This design was run with modified .lib files in place of the original ASAP7 PDK's. Gate delays, capacitances and power were changed (see the excerpt below), so these are not the results of the original ASAP7. The PDK's .lef, .gds and wire RC files are unchanged.

<file path="config.mk">
export PLATFORM = asap7
export DESIGN_NAME = sweep_generator_flat
export DESIGN_NICKNAME = d
export VERILOG_FILES = /design/src/rtl/sweep_generator_pkg.sv /design/src/rtl/sweep_generator_if.sv /design/src/rtl/sweep_generator_hold_counter.sv /design/src/rtl/sweep_generator.sv /design/src/flat_wrapper.sv
export SDC_FILE = /design/constraint.sdc
export NUM_CORES = 1
export LEC_CHECK = 0
export ABC_CLOCK_PERIOD_IN_PS = 310
export BC_NLDM_LIB_FILES = /design/modified/asap7sc7p5t_AO_RVT_FF_nldm_211120.lib /design/modified/asap7sc7p5t_INVBUF_RVT_FF_nldm_220122.lib /design/modified/asap7sc7p5t_OA_RVT_FF_nldm_211120.lib /design/modified/asap7sc7p5t_SIMPLE_RVT_FF_nldm_211120.lib /design/modified/asap7sc7p5t_SEQ_RVT_FF_nldm_220123.lib
export BUFFER_PORTS_ARGS = -buffer_cell BUFx2_ASAP7_75t_R
export CAP_MARGIN = 15
export CORE_MARGIN = 1
export CORE_UTILIZATION = 65
export CORNER = BC
export DETAILED_ROUTE_END_ITERATION = 12
export PLACE_DENSITY_LB_ADDON = 0.08
export REMOVE_ABC_BUFFERS = 1
export SKIP_LAST_GASP = 1
export SLEW_MARGIN = 20
export SYNTH_ARGS = -nofsm -noshare
export SYNTH_HDL_FRONTEND = slang
export SYNTH_SLANG_ARGS = --single-unit
</file>
<file path="constraint.sdc">
# times in ps, capacitances in fF
create_clock -name i_stepCLK -period 310 [get_ports i_stepCLK]
set_input_delay 62 -clock i_stepCLK [delete_from_list [all_inputs] [get_ports i_stepCLK]]
set_output_delay 62 -clock i_stepCLK [all_outputs]
set_load 5 [all_outputs]
</file>
<file path="src/rtl/sweep_generator_pkg.sv">
// Shared definitions for the staircase sweep generator: code width,
// sequencer state encoding and the saturating step arithmetic.
package sweep_generator_pkg;

    localparam int DAC_WIDTH = 12;

    typedef enum logic [1:0] {
        LOAD = 2'd0,
        RUN  = 2'd1,
        DONE = 2'd2
    } state_t;

    // Moves code by step in the requested direction and pins the result to
    // [0, maxCode] instead of wrapping, so a sweep that overshoots stays at the rail.
    function automatic logic [31:0] clampStep(input logic [31:0] code,
                                              input logic [31:0] step,
                                              input logic        up,
                                              input logic [31:0] maxCode);
        logic [32:0] sum;
        logic [31:0] res;
        if (up) begin
            sum = {1'b0, code} + {1'b0, step};
            res = (sum > {1'b0, maxCode}) ? maxCode : sum[31:0];
        end else begin
            sum = '0;
            res = (step > code) ? 32'd0 : code - step;
        end
        return res;
    endfunction

endpackage

</file>
<file path="src/rtl/sweep_generator_if.sv">
// Parameter/result bundle between the measurement sequencer (master) and the sweep generator (slave).
// There is no valid/ready: parameters are sampled once on the first step-clock edge after reset release.
interface sweep_generator_if
    import sweep_generator_pkg::*;
#(
    parameter int WIDTH = DAC_WIDTH
);
    logic             i_updirection;
    logic [WIDTH-1:0] i_start;
    logic [WIDTH-1:0] i_step;
    logic [WIDTH-1:0] i_steps;
    logic [WIDTH-1:0] i_repeats;
    logic [WIDTH-1:0] o_result;
    logic             o_stepping;

    modport master (
        output i_updirection, i_start, i_step, i_steps, i_repeats,
        input  o_result, o_stepping
    );

    modport slave (
        input  i_updirection, i_start, i_step, i_steps, i_repeats,
        output o_result, o_stepping
    );
endinterface

</file>
<file path="src/rtl/sweep_generator_hold_counter.sv">
// Dwell counter: holds each sweep point for holdMax+1 enabled cycles and
// flags the cycle on which the point may advance.
module hold_counter
    import sweep_generator_pkg::*;
#(
    parameter int WIDTH = DAC_WIDTH
) (
    input  logic             clk,
    input  logic             resetN,
    input  logic             enable,
    input  logic [WIDTH-1:0] holdMax,
    output logic             advance
);
    logic [WIDTH-1:0] holdCnt;

    assign advance = enable && (holdCnt >= holdMax);

    always_ff @(posedge clk or negedge resetN) begin
        if (!resetN) begin
            holdCnt <= '0;
        end else if (enable) begin
            if (advance) begin
                holdCnt <= '0;
            end else begin
                holdCnt <= holdCnt + WIDTH'(1);
            end
        end
    end
endmodule

</file>
<file path="src/rtl/sweep_generator.sv">
// One-shot staircase sweep: loads parameters after reset release, then steps
// o_result by a fixed saturating increment, holding each code R cycles.
module sweep_generator
    import sweep_generator_pkg::*;
#(
    parameter int WIDTH = DAC_WIDTH
) (
    input  logic               i_stepCLK,
    input  logic               i_reset,
    sweep_generator_if.slave   bus,
    output state_t             o_dbgState
);
    state_t           state;
    logic             dirR;
    logic [WIDTH-1:0] stepR;
    logic [WIDTH-1:0] stepsR;
    logic [WIDTH-1:0] holdMaxR;
    logic [WIDTH-1:0] pointCnt;
    logic [WIDTH-1:0] result;
    logic             stepping;
    logic             advance;
    logic [WIDTH-1:0] nextCode;

    assign bus.o_result   = result;
    assign bus.o_stepping = stepping;
    assign o_dbgState     = state;

    assign nextCode = WIDTH'(clampStep(32'(result), 32'(stepR), dirR,
                                       32'({WIDTH{1'b1}})));

    hold_counter #(.WIDTH(WIDTH)) u_holdCounter (
        .clk     (i_stepCLK),
        .resetN  (i_reset),
        .enable  (state == RUN),
        .holdMax (holdMaxR),
        .advance (advance)
    );

    always_ff @(posedge i_stepCLK or negedge i_reset) begin
        if (!i_reset) begin
            state    <= LOAD;
            dirR     <= 1'b0;
            stepR    <= '0;
            stepsR   <= '0;
            holdMaxR <= '0;
            pointCnt <= '0;
            result   <= '0;
            stepping <= 1'b0;
        end else begin
            case (state)
                LOAD: begin
                    dirR     <= bus.i_updirection;
                    stepR    <= bus.i_step;
                    stepsR   <= bus.i_steps;
                    // A repeat count of 0 behaves as 1, so store R-1 with a floor of 0.
                    holdMaxR <= (bus.i_repeats == '0) ? '0 : bus.i_repeats - WIDTH'(1);
                    pointCnt <= '0;
                    result   <= bus.i_start;
                    stepping <= 1'b1;
                    state    <= RUN;
                end
                RUN: begin
                    if (advance) begin
                        if (pointCnt == stepsR) begin
                            stepping <= 1'b0;
                            state    <= DONE;
                        end else begin
                            pointCnt <= pointCnt + WIDTH'(1);
                            result   <= nextCode;
                        end
                    end
                end
                default: begin
                    state <= DONE;
                end
            endcase
        end
    end
endmodule

</file>
<file path="src/flat_wrapper.sv">
// flat-port wrapper written by rule: the top's interface ports become plain ports
module sweep_generator_flat import sweep_generator_pkg::*;
#(
    parameter int WIDTH = DAC_WIDTH
)
  (i_stepCLK, i_reset, o_dbgState, bus_i_updirection, bus_i_start, bus_i_step, bus_i_steps, bus_i_repeats, bus_o_result, bus_o_stepping);
  sweep_generator_if #(.WIDTH(WIDTH)) bus_i ();
  input  logic i_stepCLK;
  input  logic i_reset;
  output state_t o_dbgState;
  input wire logic [$bits(bus_i.i_updirection)-1:0] bus_i_updirection;
  input wire logic [$bits(bus_i.i_start)-1:0] bus_i_start;
  input wire logic [$bits(bus_i.i_step)-1:0] bus_i_step;
  input wire logic [$bits(bus_i.i_steps)-1:0] bus_i_steps;
  input wire logic [$bits(bus_i.i_repeats)-1:0] bus_i_repeats;
  output wire logic [$bits(bus_i.o_result)-1:0] bus_o_result;
  output wire logic [$bits(bus_i.o_stepping)-1:0] bus_o_stepping;
  assign bus_i.i_updirection = bus_i_updirection;
  assign bus_i.i_start = bus_i_start;
  assign bus_i.i_step = bus_i_step;
  assign bus_i.i_steps = bus_i_steps;
  assign bus_i.i_repeats = bus_i_repeats;
  assign bus_o_result = bus_i.o_result;
  assign bus_o_stepping = bus_i.o_stepping;
  sweep_generator #(.WIDTH(WIDTH)) u_core (.i_stepCLK(i_stepCLK), .i_reset(i_reset), .bus(bus_i), .o_dbgState(o_dbgState));
endmodule
</file>
<file path="asap7_excerpts/config.mk">
# From asap7/config.mk (excerpt)
# A value set with ?= is a default, which the design's own settings replace.
export DONT_USE_CELLS          = *x1p*_ASAP7* *xp*_ASAP7*
export DONT_USE_CELLS          += SDF* ICG*
export IO_PLACER_H             ?= M4
export IO_PLACER_V             ?= M5
export MIN_ROUTING_LAYER       ?= M2
export MIN_CLK_ROUTING_LAYER   ?= M4
export MAX_ROUTING_LAYER       ?= M7
</file>
<file path="asap7_excerpts/tech.lef">
# From asap7/lef/asap7_tech_1x_201209.lef (excerpt)
LAYER M2
  TYPE ROUTING ;
  DIRECTION HORIZONTAL ;
  WIDTH 0.018 ;
  PITCH 0.045 0.036 ;
END M2
LAYER M3
  TYPE ROUTING ;
  DIRECTION VERTICAL ;
  PITCH 0.036 ;
  WIDTH 0.018 ;
END M3
LAYER M4
  TYPE ROUTING ;
  DIRECTION HORIZONTAL ;
  PITCH 0.048 ;
  WIDTH 0.024 ;
END M4
LAYER M5
  TYPE ROUTING ;
  DIRECTION VERTICAL ;
  PITCH 0.048 ;
  WIDTH 0.024 ;
END M5
LAYER M6
  TYPE ROUTING ;
  DIRECTION HORIZONTAL ;
  PITCH 0.064 ;
  WIDTH 0.032 ;
END M6
LAYER M7
  TYPE ROUTING ;
  DIRECTION VERTICAL ;
  PITCH 0.064 ;
  WIDTH 0.032 ;
  TYPE ROUTING ;
  DIRECTION VERTICAL ;
END M7
# From asap7/lef/asap7sc7p5t_28_R_1x_220121a.lef (excerpt)
SITE asap7sc7p5t
  CLASS CORE ;
  SIZE 0.054 BY 0.270 ;
END asap7sc7p5t
</file>
<file path="asap7_excerpts/setRC.tcl">
# From asap7/setRC.tcl (excerpt)
# Resistance in kohm and capacitance in fF, per um of wire. Final timing uses extracted values instead.
set_layer_rc -layer M2 -resistance 4.62311E-02 -capacitance 1.84542E-01
set_layer_rc -layer M3 -resistance 3.63251E-02 -capacitance 1.53955E-01
set_layer_rc -layer M4 -resistance 2.03083E-02 -capacitance 1.89434E-01
set_layer_rc -layer M5 -resistance 1.93005E-02 -capacitance 1.71593E-01
set_layer_rc -layer M6 -resistance 1.18619E-02 -capacitance 1.76146E-01
set_layer_rc -layer M7 -resistance 1.25311E-02 -capacitance 1.47030E-01
set_wire_rc -signal -resistance 3.23151E-02 -capacitance 1.73323E-01
set_wire_rc -clock -resistance 5.13971E-02 -capacitance 1.44549E-01
</file>
<file path="asap7_excerpts/modified/cells.lib">
/* Modified .lib (not the original ASAP7 values) */
/* Excerpt of the modified library that the flow read. It holds, for a selection of cell families,
   the type with the most total area after synthesis of run 1. Some cells of the worst setup path
   after layout of run 1 are included. Some of that path's arcs have their delay table, with only
   the index points near the path's slews and loads. Of an arc's conditions, only those that set its
   delay on the path are kept. The other tables are samples, cut to their first index points. Units
   and nominal conditions, the same in each file, are given once. Everything else is left out. */
/* /design/modified/asap7sc7p5t_AO_RVT_FF_nldm_211120.lib (modified) */
library (asap7sc7p5t_AO_RVT_FF_nldm_211120) {
  delay_model : table_lookup;
  capacitive_load_unit (1,ff);
  leakage_power_unit : "1pW";
  time_unit : "1ps";
  voltage_unit : "1V";
  nom_voltage : 0.77;
  lu_table_template (delay_template_7x7_x1) {
    variable_1 : input_net_transition;
    variable_2 : total_output_net_capacitance;
  }
  power_lut_template (power_template_7x7_x1) {
    variable_1 : input_transition_time;
    variable_2 : total_output_net_capacitance;
  }
  cell (AO21x1_ASAP7_75t_R) {
    area : 0.08748;
    leakage_power () {
      value : 43.468;
    }
    pin (Y) {
      direction : output;
      function : "(A1 * A2) + (B)";
      max_capacitance : 46.08;
      internal_power () {
        related_pin : "B";
        when : "(!A1 * !A2)";
        rise_power (power_template_7x7_x1) {
          index_1 ("5, 10");
          index_2 ("0.72, 1.44, 2.88");
          values ( \
            "0.155704, 0.163029, 0.169381", \
            "0.148228, 0.154255, 0.16083" \
          );
        }
      }
    }
    pin (A1) {
      direction : input;
      capacitance : 0.496006;
    }
    pin (A2) {
      direction : input;
      capacitance : 0.507338;
    }
    pin (B) {
      direction : input;
      capacitance : 0.50757;
    }
  }
  cell (AO221x1_ASAP7_75t_R) {
    area : 0.1458;
    pin (Y) {
      direction : output;
      function : "(A1 * A2) + (B1 * B2) + (C)";
      max_capacitance : 46.08;
      timing () {
        related_pin : "B2";
        timing_sense : positive_unate;
        timing_type : combinational;
        when : "(A1 * !A2 * B1 * !C)";
        cell_rise (delay_template_7x7_x1) {
          index_1 ("5, 10, 20");
          index_2 ("1.44, 2.88, 5.76");
          values ( \
            "17.2514, 21.2203, 28.3115", \
            "18.029, 21.9971, 29.0911", \
            "19.5778, 23.577, 30.6655" \
          );
        }
      }
    }
    pin (A1) {
      direction : input;
      capacitance : 0.419518;
    }
    pin (A2) {
      direction : input;
      capacitance : 0.39217;
    }
    pin (B1) {
      direction : input;
      capacitance : 0.456348;
    }
    pin (B2) {
      direction : input;
      capacitance : 0.430069;
    }
    pin (C) {
      direction : input;
      capacitance : 0.42753;
    }
  }
  cell (AOI21x1_ASAP7_75t_R) {
    area : 0.11664;
    pin (Y) {
      direction : output;
      function : "(!A1 * !B) + (!A2 * !B)";
      max_capacitance : 23.04;
      timing () {
        related_pin : "A1";
        timing_sense : negative_unate;
        timing_type : combinational;
        cell_rise (delay_template_7x7_x1) {
          index_1 ("5, 10, 20");
          index_2 ("0.36, 0.72");
          values ( \
            "5.31164, 6.23389", \
            "6.14843, 7.17368", \
            "7.29329, 8.47382" \
          );
        }
      }
    }
    pin (A1) {
      direction : input;
      capacitance : 0.991832;
    }
    pin (A2) {
      direction : input;
      capacitance : 0.871816;
    }
    pin (B) {
      direction : input;
      capacitance : 0.993296;
    }
  }
}
/* /design/modified/asap7sc7p5t_INVBUF_RVT_FF_nldm_220122.lib (modified) */
library (asap7sc7p5t_INVBUF_RVT_FF_nldm_211120) {
  lu_table_template (delay_template_7x7_x1) {
    variable_1 : input_net_transition;
    variable_2 : total_output_net_capacitance;
  }
  cell (BUFx2_ASAP7_75t_R) {
    area : 0.0729;
    leakage_power () {
      value : 41.7497;
    }
    pin (Y) {
      direction : output;
      function : "A";
      max_capacitance : 92.16;
      timing () {
        related_pin : "A";
        timing_sense : positive_unate;
        timing_type : combinational;
        cell_rise (delay_template_7x7_x1) {
          index_1 ("5, 10, 20");
          index_2 ("1.44, 2.88, 5.76");
          values ( \
            "11.293, 13.3283, 16.9373", \
            "12.65, 14.6801, 18.2912", \
            "15.0548, 17.0722, 20.6742" \
          );
        }
      }
    }
    pin (A) {
      direction : input;
      capacitance : 0.490486;
    }
  }
  cell (INVx1_ASAP7_75t_R) {
    area : 0.04374;
    leakage_power () {
      value : 15.3296;
    }
    pin (Y) {
      direction : output;
      function : "!A";
      max_capacitance : 46.08;
      timing () {
        related_pin : "A";
        timing_sense : negative_unate;
        timing_type : combinational;
        cell_rise (delay_template_7x7_x1) {
          index_1 ("5, 10");
          index_2 ("0.72, 1.44");
          values ( \
            "4.32437, 5.96865", \
            "5.55498, 7.36882" \
          );
        }
      }
    }
    pin (A) {
      direction : input;
      capacitance : 0.546973;
    }
  }
}
/* /design/modified/asap7sc7p5t_OA_RVT_FF_nldm_211120.lib (modified) */
library (asap7sc7p5t_OA_RVT_FF_nldm_211120) {
  lu_table_template (delay_template_7x7_x1) {
    variable_1 : input_net_transition;
    variable_2 : total_output_net_capacitance;
  }
  cell (OAI21x1_ASAP7_75t_R) {
    area : 0.11664;
    leakage_power () {
      value : 36.6298;
    }
    pin (Y) {
      direction : output;
      function : "(!A1 * !A2) + (!B)";
      max_capacitance : 46.08;
      timing () {
        related_pin : "A1";
        timing_sense : negative_unate;
        timing_type : combinational;
        cell_rise (delay_template_7x7_x1) {
          index_1 ("5, 10");
          index_2 ("0.72, 1.44, 2.88");
          values ( \
            "3.88829, 4.86542, 6.75597", \
            "4.65606, 5.61785, 7.51419" \
          );
        }
      }
    }
    pin (A1) {
      direction : input;
      capacitance : 1.16486;
    }
    pin (A2) {
      direction : input;
      capacitance : 1.01418;
    }
    pin (B) {
      direction : input;
      capacitance : 1.29616;
    }
  }
}
/* /design/modified/asap7sc7p5t_SIMPLE_RVT_FF_nldm_211120.lib (modified) */
library (asap7sc7p5t_SIMPLE_RVT_FF_nldm_250407) {
  lu_table_template (delay_template_7x7) {
    variable_1 : input_net_transition;
    variable_2 : total_output_net_capacitance;
  }
  power_lut_template (power_template_7x7) {
    variable_1 : input_transition_time;
    variable_2 : total_output_net_capacitance;
  }
  cell (AND3x1_ASAP7_75t_R) {
    area : 0.08748;
    cell_leakage_power : 49.0065;
    leakage_power () {
      value : 49.0065;
    }
    pin (Y) {
      direction : output;
      function : "(A * B * C)";
      max_capacitance : 46.08;
      timing () {
        related_pin : "B";
        timing_sense : positive_unate;
        timing_type : combinational;
        cell_fall (delay_template_7x7) {
          index_1 ("10, 20, 40");
          index_2 ("0.72, 1.44");
          values ( \
            "11.9949, 13.8456", \
            "14.5575, 16.4543", \
            "18.0723, 20.0389" \
          );
        }
      }
    }
    pin (A) {
      direction : input;
      capacitance : 0.672922;
    }
    pin (B) {
      direction : input;
      capacitance : 0.63082;
    }
    pin (C) {
      direction : input;
      capacitance : 0.66478;
    }
  }
  cell (FAx1_ASAP7_75t_R) {
    area : 0.20412;
    pin (CON) {
      direction : output;
      function : "(!A * !B) + (!A * !CI) + (!B * !CI)";
      max_capacitance : 46.08;
      timing () {
        related_pin : "A";
        timing_sense : negative_unate;
        timing_type : combinational;
        when : "(B * !CI)";
        cell_rise (delay_template_7x7) {
          index_1 ("40, 80");
          index_2 ("1.44, 2.88, 5.76");
          values ( \
            "22.0943, 28.8758, 41.6045", \
            "27.4371, 35.4053, 49.4647" \
          );
        }
      }
    }
    pin (SN) {
      direction : output;
      function : "(A * B * !CI) + (A * !B * CI) + (!A * B * CI) + (!A * !B * !CI)";
      max_capacitance : 46.08;
    }
    pin (A) {
      direction : input;
      capacitance : 1.59376;
    }
    pin (B) {
      direction : input;
      capacitance : 1.74874;
    }
    pin (CI) {
      direction : input;
      capacitance : 1.28801;
    }
  }
  cell (MAJx2_ASAP7_75t_R) {
    area : 0.13122;
    cell_leakage_power : 87.3728;
    leakage_power () {
      value : 87.3728;
    }
    pin (Y) {
      direction : output;
      function : "(A * B) + (A * C) + (B * C)";
      max_capacitance : 92.16;
    }
    pin (A) {
      direction : input;
      capacitance : 0.514869;
    }
    pin (B) {
      direction : input;
      capacitance : 0.975546;
    }
    pin (C) {
      direction : input;
      capacitance : 0.840107;
    }
  }
  cell (NAND2x1_ASAP7_75t_R) {
    area : 0.08748;
    cell_leakage_power : 27.0184;
    leakage_power () {
      value : 27.0184;
    }
    pin (Y) {
      direction : output;
      function : "(!A) + (!B)";
      max_capacitance : 46.08;
      timing () {
        related_pin : "A";
        timing_sense : negative_unate;
        timing_type : combinational;
        cell_rise (delay_template_7x7) {
          index_1 ("5, 10, 20");
          index_2 ("0.72, 1.44, 2.88");
          values ( \
            "4.03257, 5.07374, 7.09764", \
            "4.88487, 5.93226, 7.96994", \
            "6.39304, 7.63927, 9.75728" \
          );
        }
      }
    }
    pin (A) {
      direction : input;
      capacitance : 1.0574;
    }
    pin (B) {
      direction : input;
      capacitance : 1.05894;
    }
  }
  cell (NOR2x1_ASAP7_75t_R) {
    area : 0.08748;
    cell_leakage_power : 33.4872;
    leakage_power () {
      value : 33.4872;
    }
    pin (Y) {
      direction : output;
      function : "(!A * !B)";
      max_capacitance : 46.08;
      timing () {
        related_pin : "A";
        timing_sense : negative_unate;
        timing_type : combinational;
        cell_rise (delay_template_7x7) {
          index_1 ("5, 10, 20");
          index_2 ("0.72, 1.44");
          values ( \
            "5.56019, 7.10824", \
            "6.55892, 8.15638", \
            "7.8456, 9.75021" \
          );
        }
      }
    }
    pin (A) {
      direction : input;
      capacitance : 0.871552;
    }
    pin (B) {
      direction : input;
      capacitance : 0.883352;
    }
  }
  cell (OR3x1_ASAP7_75t_R) {
    area : 0.08748;
    cell_leakage_power : 44.4121;
    leakage_power () {
      value : 44.4121;
    }
    pin (Y) {
      direction : output;
      function : "(A) + (B) + (C)";
      max_capacitance : 46.08;
    }
    pin (A) {
      direction : input;
      capacitance : 0.732138;
    }
    pin (B) {
      direction : input;
      capacitance : 0.686769;
    }
    pin (C) {
      direction : input;
      capacitance : 0.72382;
    }
  }
  cell (OR5x1_ASAP7_75t_R) {
    area : 0.11664;
    pin (Y) {
      direction : output;
      function : "(A) + (B) + (C) + (D) + (E)";
      max_capacitance : 46.08;
      timing () {
        related_pin : "E";
        timing_sense : positive_unate;
        timing_type : combinational;
        cell_fall (delay_template_7x7) {
          index_1 ("5, 10");
          index_2 ("0.72, 1.44");
          values ( \
            "19.2201, 21.1569", \
            "19.7298, 21.6618" \
          );
        }
      }
    }
    pin (A) {
      direction : input;
      capacitance : 0.635421;
    }
    pin (B) {
      direction : input;
      capacitance : 0.585175;
    }
    pin (C) {
      direction : input;
      capacitance : 0.582931;
    }
    pin (D) {
      direction : input;
      capacitance : 0.583386;
    }
    pin (E) {
      direction : input;
      capacitance : 0.629047;
    }
  }
  cell (TIEHIx1_ASAP7_75t_R) {
    area : 0.04374;
    cell_leakage_power : 0.397829;
    leakage_power () {
      value : 0.397829;
    }
    pin (H) {
      direction : output;
      function : "1";
    }
  }
  cell (XNOR2x2_ASAP7_75t_R) {
    area : 0.16038;
    cell_leakage_power : 83.3571;
    leakage_power () {
      value : 83.3571;
    }
    pin (Y) {
      direction : output;
      function : "(A * B) + (!A * !B)";
      max_capacitance : 92.16;
      timing () {
        related_pin : "A";
        timing_sense : non_unate;
        timing_type : combinational;
        cell_rise (delay_template_7x7) {
          index_1 ("5, 10");
          index_2 ("1.44, 2.88");
          values ( \
            "13.6853, 15.1818", \
            "14.4479, 15.9479" \
          );
        }
      }
      internal_power () {
        related_pin : "B";
        rise_power (power_template_7x7) {
          index_1 ("5, 10, 20");
          index_2 ("1.44, 2.88, 5.76");
          values ( \
            "1.39657, 1.41861, 1.43732", \
            "1.38323, 1.40395, 1.4238", \
            "1.37514, 1.39628, 1.41631" \
          );
        }
      }
    }
    pin (A) {
      direction : input;
      capacitance : 1.07142;
    }
    pin (B) {
      direction : input;
      capacitance : 1.0042;
    }
  }
}
/* /design/modified/asap7sc7p5t_SEQ_RVT_FF_nldm_220123.lib (modified) */
library (asap7sc7p5t_SEQ_RVT_FF_nldm_220123) {
  lu_table_template (delay_template_7x7) {
    variable_1 : input_net_transition;
    variable_2 : total_output_net_capacitance;
  }
  power_lut_template (passive_power_template_7x1) {
    variable_1 : input_transition_time;
  }
  cell (DFFASRHQNx1_ASAP7_75t_R) {
    area : 0.37908;
    leakage_power () {
      value : 72.455;
    }
    pin (QN) {
      direction : output;
      function : "IQN";
      max_capacitance : 46.08;
      timing () {
        related_pin : "CLK";
        timing_sense : non_unate;
        timing_type : rising_edge;
        cell_fall (delay_template_7x7) {
          index_1 ("10, 20");
          index_2 ("2.88, 5.76, 11.52");
          values ( \
            "45.3968, 54.4494, 69.0525", \
            "48.0332, 57.0862, 71.6868" \
          );
        }
      }
    }
    pin (CLK) {
      direction : input;
      capacitance : 0.508184;
      internal_power () {
        when : "(!D * !RESETN * !SETN * !QN)";
        rise_power (passive_power_template_7x1) {
          index_1 ("5, 10");
          values ( \
            "0.418125, 0.412075" \
          );
        }
      }
    }
    pin (D) {
      direction : input;
      capacitance : 0.629663;
    }
    pin (RESETN) {
      direction : input;
      capacitance : 0.810938;
    }
    pin (SETN) {
      direction : input;
      capacitance : 1.1761;
    }
    ff (IQN,IQNN) {
      clear : "!SETN";
      clocked_on : "CLK";
      next_state : "!D";
      preset : "!RESETN";
    }
  }
}
</file>
Results with the modified .lib:
* Yosys cells after proc, flatten, opt, wreduce, memory -nomap -nowiden
Index checks and enable logic that the tools add are counted.
Word-level totals: input bits 51, bits in registers 76, output and inout bits 15, word-level logic and storage cells 46
Cells by class: reductions and logical operators 7, $lt $le $gt $ge 3, add/sub/neg operators 5, muxes and demuxes 17, equality and inequality tests 5
Operator list (count):
- two-way mux 12 bit | 9
- case mux 12 bit (2 select lines) | 2
- adder 12 x 1 -> 12 bit (second input constant) | 2
- adder 12 x 12 -> 13 bit | 1
- greater-than comparator 13 x 12 -> 1 bit (second input constant) | 1
- equality test 12 bit | 1
- >= comparator 12 bit | 1
- greater-than comparator 12 bit | 1
- logical NOT 12 bit | 1
- subtractor 12 x 1 -> 12 bit (second input constant) | 1
- subtractor 12 bit | 1
- AND reduction 3 bit | 2
- two-way mux 2 bit | 2
- != test 2 x 1 -> 1 bit (second input constant) | 2
- case mux 2 bit (2 select lines) | 1
- equality test 2 x 1 -> 1 bit (second input constant) | 1
- logical NOT 2 bit | 1
- two-way mux 1 bit | 2
- != test 2 bit (second input constant) | 1
- case mux 1 bit (2 select lines) | 1
- AND reduction 2 bit | 1
- nonzero test 2 bit | 1
- logical AND 1 bit | 1

* Longest topological paths before layout
Gate-level depths: netlist of run 1.
depth in word-level cells 7, mapped depth 12

* Modules after synthesis
A second synthesis of run 1 with hierarchy kept.
Unflattened totals: cell total of the unflattened synthesis 583, area total of the unflattened synthesis 81.823 um2
By module, submodules not included:
- sweep_generator | cells each 498, area an instance 69.095 um2, times used 1
- hold_counter | cells each 85, area an instance 12.728 um2, times used 1

* Least setup slack after synthesis of run 1
OpenSTA, ideal clock, no wires.
path type register to register, start register u_core.result[1] (netlist: u_core.bus.o_result[1]), end register u_core.result[9] (netlist: u_core.bus.o_result[9]), stages on the path, launching flop included 9, data arrival time 200.3 ps, library setup time 13.9 ps, clock period less this slack 214.2 ps, buffers on the path 0, slack 95.8 ps, cells stage by stage DFFASRHQNx1 FAx1 MAJx2 AO221x1 AO32x1 AOI21x1 AND3x1 OR5x1 AOI21x1
On the way: longest elaborated chain between the ends 7, elaborated cells on any way between the ends 10, those cells by class 2 x add/sub; 2 x order compare; 6 x mux
RTL lines:
- start, declared | line sweep_generator.sv:19 | logic [WIDTH-1:0] result;
- start signal, assigned | line sweep_generator.sv:58 | result <= bus.i_start;
- start signal, assigned | line sweep_generator.sv:69 | result <= nextCode;
- adder 12 x 12 -> 13 bit | line sweep_generator_pkg.sv:22 | sum = {1'b0, code} + {1'b0, step};
- greater-than comparator 13 x 12 -> 1 bit | line sweep_generator_pkg.sv:23 | res = (sum > {1'b0, maxCode}) ? maxCode : sum[31:0];
- two-way mux 12 bit | line sweep_generator_pkg.sv:23
- two-way mux 12 bit (*) | line sweep_generator_pkg.sv:21 | if (up) begin
- two-way mux 12 bit (*) | line sweep_generator.sv:64 | if (pointCnt == stepsR) begin
- two-way mux 12 bit (*) | line sweep_generator.sv:63 | if (advance) begin
- case mux 12 bit (2 select lines) (*) | line sweep_generator.sv:50 | case (state)
Every way passes the cells marked *; elsewhere a longest branch is shown, timed or not. The select of a mux whose other input is x is not followed. A chain may end at the register's enable or synchronous reset.

* Worst setup path in the final report of run 1
Ends and elaborated chain as after synthesis.

* The excerpt's cells in the synthesized netlist of run 1
Cells by type:
- DFFASRHQNx1 | count 76, area of all instances 28.810 um2
- AO21x1 | count 59, area of all instances 5.161 um2
- XNOR2x2 | count 30, area of all instances 4.811 um2
- OAI21x1 | count 27, area of all instances 3.149 um2
- NAND2x1 | count 33, area of all instances 2.887 um2
- NOR2x1 | count 29, area of all instances 2.537 um2
- OR3x1 | count 25, area of all instances 2.187 um2
- BUFx2 | count 29, area of all instances 2.114 um2
- AND3x1 | count 24, area of all instances 2.100 um2
- INVx1 | count 47, area of all instances 2.056 um2
- MAJx2 | count 14, area of all instances 1.837 um2
- AOI21x1 | count 11, area of all instances 1.283 um2
- AO221x1 | count 6, area of all instances 0.875 um2
- FAx1 | count 3, area of all instances 0.612 um2
- OR5x1 | count 2, area of all instances 0.233 um2
- TIEHIx1 | count 1, area of all instances 0.044 um2
- other types (27) | count 182, area of all instances 22.074 um2
- all cells | count 598, area of all instances 82.771 um2

* Worst setup path after layout of run 1, arc by arc
With extracted wires. A load is pins plus wire; the timer also models wire resistance, so a delay can differ from the table's value at that load.
Start of the path: path type register to register, clock arrival at the launching flip-flop 40.2 ps
Arc by arc:
- DFFASRHQNx1 | timing arc CLK -> QN, edge in and out rise -> fall, input wire delay 0.0 ps, input transition 16.2 ps, fanout 9, load capacitance 7.67 fF, arc delay 60.5 ps, output arrival 100.7 ps
- FAx1 | timing arc A -> CON, edge in and out fall -> rise, input wire delay 0.4 ps, input transition 48.6 ps, fanout 2, load capacitance 2.14 fF, arc delay 26.6 ps, output arrival 127.7 ps
- MAJx2 | timing arc C -> Y, edge in and out rise -> rise, input wire delay 0.1 ps, input transition 37.2 ps, fanout 2, load capacitance 1.51 fF, arc delay 19.3 ps, output arrival 147.2 ps
- AO221x1 | timing arc B2 -> Y, edge in and out rise -> rise, input wire delay 0.2 ps, input transition 8.1 ps, fanout 2, load capacitance 1.73 fF, arc delay 18.4 ps, output arrival 165.8 ps
- AO32x1 | timing arc A1 -> Y, edge in and out rise -> rise, input wire delay 0.2 ps, input transition 14.1 ps, fanout 4, load capacitance 3.27 fF, arc delay 24.0 ps, output arrival 189.9 ps
- AOI21x1 | timing arc A1 -> Y, edge in and out rise -> fall, input wire delay 0.2 ps, input transition 22.1 ps, fanout 10, load capacitance 8.40 fF, arc delay 23.5 ps, output arrival 213.7 ps
- AND3x1 | timing arc B -> Y, edge in and out fall -> fall, input wire delay 0.7 ps, input transition 39.3 ps, fanout 1, load capacitance 0.79 fF, arc delay 18.1 ps, output arrival 232.5 ps
- OR5x1 | timing arc E -> Y, edge in and out fall -> fall, input wire delay 0.1 ps, input transition 6.9 ps, fanout 1, load capacitance 1.27 fF, arc delay 20.8 ps, output arrival 253.4 ps
- AOI21x1 | timing arc A1 -> Y, edge in and out fall -> rise, input wire delay 0.2 ps, input transition 9.1 ps, fanout 1, load capacitance 0.68 fF, arc delay 6.9 ps, output arrival 260.5 ps
End of the path: data arrival time 260.5 ps, data required time 338.4 ps, slack 77.9 ps

Results with the modified .lib:
==> flow_summary.yaml, run 1 <==
detailed_routing:
  drcViolationCount: 0
  postRouteAntennaNets: 0
  vias_per_cell: 7.37
  drt-initial-drc-count: 122
  vias: 5922
  dr.pass1.iters: 3
  routedWlPerCell_um: 1.98
  wirelength_um: 1590
cells_and_area:
  antenna-diode-count: 0
  final_area_um2: 91.9
  fillers: 654
  fin_nets: 770
  drive_gt1_share_pct: 34.8
  syn2layout_area_growth_pct: 11.0
synthesis:
  async_reset_ff_share_pct: 100
  ys_seq_area_share_pct: 34.8
  yosysWarnings: 1
  synth_top_area_cell: "DFFASRHQNx1"
  synth_common_cells: "DFFASRHQNx1 (76), AO21x1 (59), INVx1 (47), NAND2x1 (33), XNOR2x2 (30)"
  syn_inst: 598
  yosysUniqueCellTypes: 43
  synth_area_leaders: "DFFASRHQNx1 (35%), AO21x1 (6.2%), XNOR2x2 (5.8%)"
  syn-cell-area_um2: 82.8
  synth.avg_cell_area_um2: 0.138
  synth.most_common_cell: "DFFASRHQNx1"
  ys_ff_latch: 76
  yosys.area.top_type_share_pct: 34.8
  ys.flop_type: "DFFASRHQNx1"
cts:
  cts_root_buf: "BUFx4"
  numCtsBuffers: 9
  cts_tree: "done"
  cts_resized: 0
  clock_path_buffers: 2
  clk_transition_reported_paths_ps: 16
  clock_sinks: 76
  hold_buffers: 0
  cts_max_level: 3
  postCtsSetupBuffers: 0
  insertion_delay_ps: 41
place:
  dpl-instance-area_um2: 90.4
  port_buffers: 65
  place_congestion: 0.550
  dp_slack_ps: 82.6
  hpwl_um: 1200
critical_path:
  reg2reg_depth: 8
  rrSetupSlack_ps: 78
  cp-start-kind: "register"
  r2r_start: "u_core.bus.o_result[1]"
  critPathArrivalTime_ps: 261
  reg2reg_to: "u_core.bus.o_result[9]"
  crit_required_ps: 338
  crit_type: "register to register"
  critPathMaxFanout: 10
  cp-end-kind: "register"
grt:
  grt_pass1_vias: 5622
  grt_overflow_total: 0
  track_usage_pct: 11.3
  grt_max_degree: 47
  grt_pass1_wl_um: 2620
floorplan:
  fp.dieArea_um2: 176
  core_um2: 124
  die_h_um: 13.3
  die_w_um: 13.3
  std_cell_rows: 41
  start_util_pct: 66.6
  io-pin-count: 66
worst_hold_path:
  hp-class: "input port to register"
  min_from: "bus_i_repeats[0]"
  hold_end: "u_core.holdMaxR[0]"
  hold_depth: 2
timing:
  clock_skew_ps: 2.71
  maxSlewHeadroom_pct: 49.2
  hold_viol_final: 0
  grt_setup_unrepaired: "no"
  hold_slack_ps: 25.2
  setup_viol: 0
  tightestPinTransition_ps: 162
  setup_tns_ps: 0
  final.setup.worst_slack_ps: 77.9
  max_freq_mhz: 4310
  fin_crit_sh_pct: 74.9
  drv_slew: 0
  period_minus_slack_ps: 232
pwr:
  finalPower_w: 0.00211
  power.density_mw_per_mm2: 23000
  p_leak_nw: 25.3
  max-vdd-ir-drop_uv: 13500
run_status:
  status: "complete, no violations"
flow_run:
  drv_cap: 0
-- critical path, cell delays in order, from the launching register on --
cell         delay (ps)
DFFASRHQNx1          60
FAx1                 27
MAJx2                19
AO221x1              18
AO32x1               24
AOI21x1              24
AND3x1               18
OR5x1                21
AOI21x1               7
-- cells in the final DEF (no fill, tap or decap), drive strengths merged, types with 3 or more instances in the layout --
master	Yosys	final
DFFASRHQN	76	76
AO21	61	61
AO32	4	4
OR4	12	12
FA	3	3
AOI21	11	11
OA211	19	19
OR2	17	17
TIEHI	1	76
OR3	25	25
INV	56	61
OAI22	15	15
OA21	19	19
BUF	37	80
NAND2	33	33
AND2	21	21
AO22	10	10
AOI22	3	3
NOR2	29	29
OA22	5	5
AND3	24	24
AND4	5	5
MAJ	14	14
OAI21	27	27
XOR2	25	25
AO221	6	6
XNOR2	30	30
-- report_power, final --
group / switching (W) / leakage [nW] / internal, W
registers: 0.000125 / 3.30 / 0.000471
logic: 0.000441 / 21.5 / 0.000776
clock network: 0.000133 / 0.540 / 0.000163
-- registers in the layout, summed over array words and instances, names as in the netlist --
signal / count
u_core.holdMaxR: 12
u_core.u_holdCounter.holdCnt: 12
u_core.dirR: 1
u_core.pointCnt: 12
u_core.bus.o_result: 12
u_core.o_dbgState: 2
u_core.stepsR: 12
u_core.bus.o_stepping: 1
u_core.stepR: 12
-- through the flow --
step | utilization, % | std cells
global route | 73.9 | 803
global placement | 72.7 | 787
CTS | 73.9 | 803
floorplan | - | 636
finish | 73.9 | 803
detailed placement | 72.7 | 787
-- worst max path at each step --
stage	start	endpoint	cells after the start
floorplan	u_core.o_dbgState[0]	u_core.u_holdCounter.holdCnt[11]	8
finish	u_core.bus.o_result[1]	u_core.bus.o_result[9]	8
detailed placement	u_core.bus.o_result[1]	u_core.bus.o_result[9]	8
global placement	u_core.bus.o_result[1]	u_core.bus.o_result[9]	8
CTS	u_core.bus.o_result[1]	u_core.bus.o_result[9]	8
global route	u_core.bus.o_result[1]	u_core.bus.o_result[9]	8
-- layer usage --
layer	track usage (%)	wire [um]	vias up
M7	0	0	-
M3	24.8	847	364
M6	0	0	0
M4	1.99	131	57
M2	24.3	553	3272
M5	3.76	56	0
M1	-	-	2229
-- logic make-up (layout without fill, tap and decap cells) --
group           Yosys count  after routing  synth area share, %
simple gates            169            169                 18.3
other cells               1             76               0.0528
compound gates          187            187                 25.9
xor+xnor                 55             55                 10.7
fa+ha+maj                17             17                 2.96
buf+inv                  93            141                 7.26
flops                    76             76                 34.8
-- cell type report --
type | instances | area, um2 | area share, %
clock buffers | 11 | 1.12 | 1.22
inverters | 56 | 2.78 | 3.03
clock inverters | 5 | 0.408 | 0.444
tie cells | 76 | 3.32 | 3.62
multi-input cells | 428 | 47.9 | 52.1
well taps | 82 | 2.39 | 2.60
repair buffers | 69 | 5.15 | 5.60
flip-flops and latches | 76 | 28.8 | 31.4
No activity file was read; power rests on OpenSTA's default activity.
==> inputs of run 2 (changes only) <==
--- a/config.mk
+++ b/config.mk
@@ -5,12 +5,12 @@
 export SDC_FILE = /design/constraint.sdc
 export NUM_CORES = 1
 export LEC_CHECK = 0
-export ABC_CLOCK_PERIOD_IN_PS = 310
+export ABC_CLOCK_PERIOD_IN_PS = 200
 export BC_NLDM_LIB_FILES = /design/modified/asap7sc7p5t_AO_RVT_FF_nldm_211120.lib /design/modified/asap7sc7p5t_INVBUF_RVT_FF_nldm_220122.lib /design/modified/asap7sc7p5t_OA_RVT_FF_nldm_211120.lib /design/modified/asap7sc7p5t_SIMPLE_RVT_FF_nldm_211120.lib /design/modified/asap7sc7p5t_SEQ_RVT_FF_nldm_220123.lib
 export BUFFER_PORTS_ARGS = -buffer_cell BUFx2_ASAP7_75t_R
 export CAP_MARGIN = 15
 export CORE_MARGIN = 1
-export CORE_UTILIZATION = 65
+export CORE_UTILIZATION = 54
 export CORNER = BC
 export DETAILED_ROUTE_END_ITERATION = 12
 export PLACE_DENSITY_LB_ADDON = 0.08
==> constraint.sdc (replaced) <==
# times in ps, capacitances in fF
create_clock -name i_stepCLK -period 200 [get_ports i_stepCLK]
set_input_delay 40 -clock i_stepCLK [delete_from_list [all_inputs] [get_ports i_stepCLK]]
set_output_delay 40 -clock i_stepCLK [all_outputs]
set_load 5 [all_outputs]
Results with the modified .lib:
==> run 2 against run 1 <==
  * The flow now finishes with violations (negative setup slack)
  * Setup slack lost 86 ps
  * Register-to-register slack worse by 86 ps
  * Worst hold slack worse by 22 ps
  * Highest routed layer unchanged
==> flow_summary.yaml, run 2 (synthesis results as in run 1) <==
pwr:
  finalPower_w: 0.00360
  max-vdd-ir-drop_uv: 9210
  power.density_mw_per_mm2: 36500
  p_leak_nw: 28.4
detailed_routing:
  wl_m3_um: 911
  wirelength_um: 1720
  top_layer: "M5"
  routedWlPerCell_um: 1.95
  postRouteAntennaNets: 0
  vias_per_cell: 7.07
  dr.pass1.iters: 4
  wl_m4_um: 131
  vias: 6236
  drt-initial-drc-count: 157
  wl_m2_um: 629
  drcViolationCount: 0
floorplan:
  die_h_um: 14.4
  std_cell_rows: 45
  io-pin-count: 66
  fp.dieArea_um2: 207
  die_w_um: 14.4
  core_um2: 150
  start_util_pct: 55.3
critical_path:
  crit_type: "register to register"
  reg2reg_to: "u_core.bus.o_result[10]"
  critPathArrivalTime_ps: 237
  critPathMaxFanout: 4
  rrSetupSlack_ps: -8
  cp-start-kind: "register"
  cp-end-kind: "register"
  reg2reg_depth: 11
  crit_required_ps: 229
  r2r_start: "u_core.stepR[1]"
worst_hold_path:
  min_from: "bus_i_start[4]"
  hold_end: "u_core.bus.o_result[4]"
  hold_depth: 3
  hp-class: "input port to register"
place:
  place_congestion: 0.555
  placed_cells: 848
  dp_slack_ps: -2.95
  port_buffers: 65
  hpwl_um: 1310
  dpl-instance-area_um2: 95.5
cts:
  clock_sinks: 76
  insertion_delay_ps: 42
  clk_transition_reported_paths_ps: 17
  cts_max_level: 3
  clock_path_buffers: 2
  cts_tree: "done"
  cts_root_buf: "BUFx4"
  numCtsBuffers: 9
timing:
  grt_setup_unrepaired: "yes"
  period_minus_slack_ps: 208
  final.setup.worst_slack_ps: -8.09
  drv_slew: 0
  clock_skew_ps: 3.41
  maxSlewHeadroom_pct: 71.1
  tightestPinTransition_ps: 92.6
  fin_crit_sh_pct: 104
  hold_viol_final: 0
  setup_viol: 10
  setup_tns_ps: -44.2
  max_freq_mhz: 4810
cells_and_area:
  fillers: 799
  syn2layout_area_growth_pct: 19.2
  mostFrequentLayoutCells: "DFFASRHQNx1 (76), TIEHIx1 (76), BUFx2 (69)"
  antenna-diode-count: 0
  final_area_um2: 98.7
  fin_nets: 841
  drive_gt1_share_pct: 40.9
  stdcell_count: 882
grt:
  grt_pass1_wl_um: 2800
  track_usage_pct: 10.4
  grt_overflow_total: 0
  grt_pass1_vias: 5805
  grt_max_degree: 47
flow_run:
  drv_cap: 0
run_status:
  status: "finished with violations"
  violations: "negative setup slack"
==> run 2: cell types whose count changed in the layout (fill, tap and decap cells not counted), sizes merged <==
cell   previous run  this run
AOI21            11        12
BUF              80       148
INV              61        63
==> run 2: metal layers <==
metal | GRT usage [%] | up-vias
M1 | - | 2372
M7 | 0 | -
M3 | 22.6 | 339
M6 | 0 | 0
M4 | 2.10 | 49
M2 | 22.9 | 3476
M5 | 2.98 | 0
==> run 2: timing repair <==
action                                  4_1_cts  5_1_grt
cloned                                        1        0
pin swaps                                    17       15
hold buffers                                  1        3
resized for setup                             3        2
setup buffers                                 8        5
endpoints found under the hold margin         6        3
endpoints found under the setup margin       10       12
==> run 2: worst max path at each step <==
stage	start	to	cells past startpoint
5_1_grt	u_core.stepR[1]	u_core.bus.o_result[10]	11
3_5_place_dp	u_core.bus.o_result[1]	u_core.bus.o_result[9]	11
2_1_floorplan	u_core.o_dbgState[0]	u_core.u_holdCounter.holdCnt[11]	8
3_3_place_gp	u_core.bus.o_result[1]	u_core.bus.o_result[9]	11
4_1_cts	u_core.stepR[1]	u_core.bus.o_result[10]	9
6_report	u_core.stepR[1]	u_core.bus.o_result[10]	11
==> run 2: cell type report <==
cell class | instances | area, um2 | share of cell area (%)
clock inverters | 7 | 0.612 | 0.621
flip-flops and latches | 76 | 28.8 | 29.2
well taps | 90 | 2.62 | 2.66
multi-input cells | 429 | 48.0 | 48.7
repair buffers | 139 | 11.5 | 11.7
tie cells | 76 | 3.32 | 3.37
inverters | 56 | 2.86 | 2.90
clock buffers | 9 | 0.919 | 0.931
==> run 2: worst max-delay path, stage by stage, from the launching register on <==
cell         delay (ps)
DFFASRHQNx1          51
INVx2                11
BUFx3                13
FAx1                 12
INVx1                 9
MAJx2                15
AOI221x1             13
OR3x1                15
AO221x1              20
XOR2x2               16
AO21x1               11
OA21x2                7
==> run 2: power breakdown <==
part           switching, W  internal, W  total [W]
clock network      0.000222     0.000226   0.000448
logic              0.000824      0.00150    0.00232
registers          0.000102     0.000729   0.000831
==> run 2: stage by stage <==
step | util, % | hold WS, ps
2_1_floorplan | - | 24.1
3_3_place_gp | 63.9 | 31.8
3_5_place_dp | 63.9 | 31.8
4_1_cts | 65.5 | 1.56
5_1_grt | 66.0 | 0.595
6_report | 66.0 | 3.24
==> inputs of run 3 (changes only) <==
--- a/config.mk
+++ b/config.mk
@@ -9,6 +9,7 @@
 export BC_NLDM_LIB_FILES = /design/modified/asap7sc7p5t_AO_RVT_FF_nldm_211120.lib /design/modified/asap7sc7p5t_INVBUF_RVT_FF_nldm_220122.lib /design/modified/asap7sc7p5t_OA_RVT_FF_nldm_211120.lib /design/modified/asap7sc7p5t_SIMPLE_RVT_FF_nldm_211120.lib /design/modified/asap7sc7p5t_SEQ_RVT_FF_nldm_220123.lib
 export BUFFER_PORTS_ARGS = -buffer_cell BUFx2_ASAP7_75t_R
 export CAP_MARGIN = 15
+export CORE_ASPECT_RATIO = 0.8
 export CORE_MARGIN = 1
 export CORE_UTILIZATION = 54
 export CORNER = BC
Results with the modified .lib:
==> run 3 against run 2 <==
  * The run still ends with negative setup slack unresolved
  * First-iteration DRC count is 15% higher
  * Via count is 1.3% lower
  * Sequential share of layout area is 0.091 points higher
  * Critical path depth is 1 lower
  * Die area is 0.15% higher
  * Clock power is 8.9% higher
  * Combinational power hardly changed
  * Count of clock-buffer cells in the layout is 1 higher
  * Critical endpoint unchanged
  * Highest routed layer unchanged
==> flow_summary.yaml, run 3 (synthesis results as in run 1) <==
place:
  port_buffers: 65
  place_congestion: 0.615
  placed_cells: 832
  hpwl_um: 1270
pwr:
  power.density_mw_per_mm2: 37000
  max-vdd-ir-drop_uv: 12600
  p_leak_nw: 28.4
detailed_routing:
  postRouteAntennaNets: 0
  wirelength_um: 1710
  wl_m4_um: 144
  dr.pass1.iters: 6
  top_layer: "M5"
  drt-initial-drc-count: 181
  vias: 6153
  drcViolationCount: 0
  wl_m3_um: 880
  vias_per_cell: 7.11
  routedWlPerCell_um: 1.98
  wl_m2_um: 645
timing:
  fin_crit_sh_pct: 103
  grt_setup_unrepaired: "yes"
  hold_slack_ps: 2.92
  drv_slew: 0
  hold_viol_final: 0
  max_freq_mhz: 4870
  maxSlewHeadroom_pct: 61.4
  tightestPinTransition_ps: 123
  clock_skew_ps: 3.00
  setup_viol: 9
  final.setup.worst_slack_ps: -5.53
  period_minus_slack_ps: 206
critical_path:
  reg2reg_to: "u_core.bus.o_result[10]"
  crit_required_ps: 230
  crit_type: "register to register"
  rrSetupSlack_ps: -6
  r2r_start: "u_core.stepR[0]"
  critPathMaxFanout: 4
  critPathArrivalTime_ps: 235
  crit_start: "u_core.stepR[0]"
  cp-start-kind: "register"
  cp-end-kind: "register"
  reg2reg_depth: 10
cts:
  numCtsBuffers: 9
  cts_max_level: 3
  cts_root_buf: "BUFx4"
  cts_tree: "done"
  insertion_delay_ps: 42
  clock_sinks: 76
  clock_path_buffers: 2
  clk_transition_reported_paths_ps: 17
worst_hold_path:
  hold_depth: 3
  min_from: "bus_i_start[2]"
  hold_end: "u_core.bus.o_result[2]"
  hp-class: "input port to register"
cells_and_area:
  drive_gt1_share_pct: 40.3
  antenna-diode-count: 0
  syn2layout_area_growth_pct: 18.8
  stdcell_count: 865
  fin_nets: 834
  fillers: 841
  register_area_um2: 28.8
  mostFrequentLayoutCells: "DFFASRHQNx1 (76), TIEHIx1 (76), BUFx2 (69)"
  multi_input_area_um2: 48.1
floorplan:
  die_w_um: 15.8
  die_h_um: 13.1
  core_um2: 149
  fp.dieArea_um2: 207
  start_util_pct: 55.7
  std_cell_rows: 40
  io-pin-count: 66
run_status:
  status: "finished with violations"
  violations: "negative setup slack"
grt:
  grt_overflow_total: 0
  grt_pass1_vias: 5887
  grt_max_degree: 77
  track_usage_pct: 10.4
  grt_pass1_wl_um: 2770
flow_run:
  drv_cap: 0
-- run 3: cell type report --
type | count | share of cell area (%)
clock buffer | 10 | 1.04
timing repair buffer | 132 | 11.2
tap | 80 | 2.37
sequential | 76 | 29.3
inverter | 56 | 2.90
clock inverter | 6 | 0.889
tie | 76 | 3.38
multi-input combinational | 429 | 48.9
-- run 3: report_power, final --
part	internal [W]	leakage, nW	total (W)	switching [W]
Clock	0.000254	0.624	0.000488	0.000234
Combinational	0.00150	24.4	0.00233	0.000827
Sequential	0.000729	3.30	0.000827	0.0000982
Total	0.00248	28.4	0.00364	0.00116
-- run 3: worst max-delay path by stage --
stage / endpoint
6_report: u_core.bus.o_result[10]
5_1_grt: u_core.bus.o_result[10]
4_1_cts: u_core.bus.o_result[10]
3_5_place_dp: u_core.bus.o_result[9]
3_3_place_gp: u_core.bus.o_result[9]
2_1_floorplan: u_core.u_holdCounter.holdCnt[11]
-- run 3: stage by stage --
stage / power, W / util, % / worst slack [ps] / area (um2) / TNS (ps)
2_1_floorplan: 0.00254 / - / -21.5 / 82.8 / -107
3_3_place_gp: 0.00301 / 63.8 / -3.96 / 94.8 / -3.96
3_5_place_dp: 0.00303 / 63.8 / -7.20 / 94.8 / -13.5
4_1_cts: 0.00361 / 65.7 / -5.88 / 97.7 / -19.0
5_1_grt: 0.00374 / 66.1 / -10.3 / 98.4 / -88.0
6_report: 0.00364 / 66.1 / -5.53 / 98.4 / -35.6
-- run 3: critical path: stages (launching register included) --
cell	delay, ps
DFFASRHQNx1	45
OR2x2	11
FAx1	13
MAJx2	20
AO221x1	19
AO32x1	24
BUFx3	15
AO32x1	18
XNOR2x2	13
OA21x2	7
OA21x2	7
-- run 3: per-layer routing --
layer  vias to the layer above  global-route usage [%]
M7                           -                       0
M2                        3402                    23.7
M6                           0                       0
M3                         340                    21.8
M5                           0                    2.17
M1                        2358                       -
M4                          53                    2.91
-- run 3: what timing repair did --
item                       in CTS  in global routing
pin swaps                      19                 15
hold buffers                    0                  4
hold endpoints to repair        0                  4
cloned                          1                  0
setup endpoints to repair      12                 12
gates resized for setup         2                  4
setup buffers                   9                  3
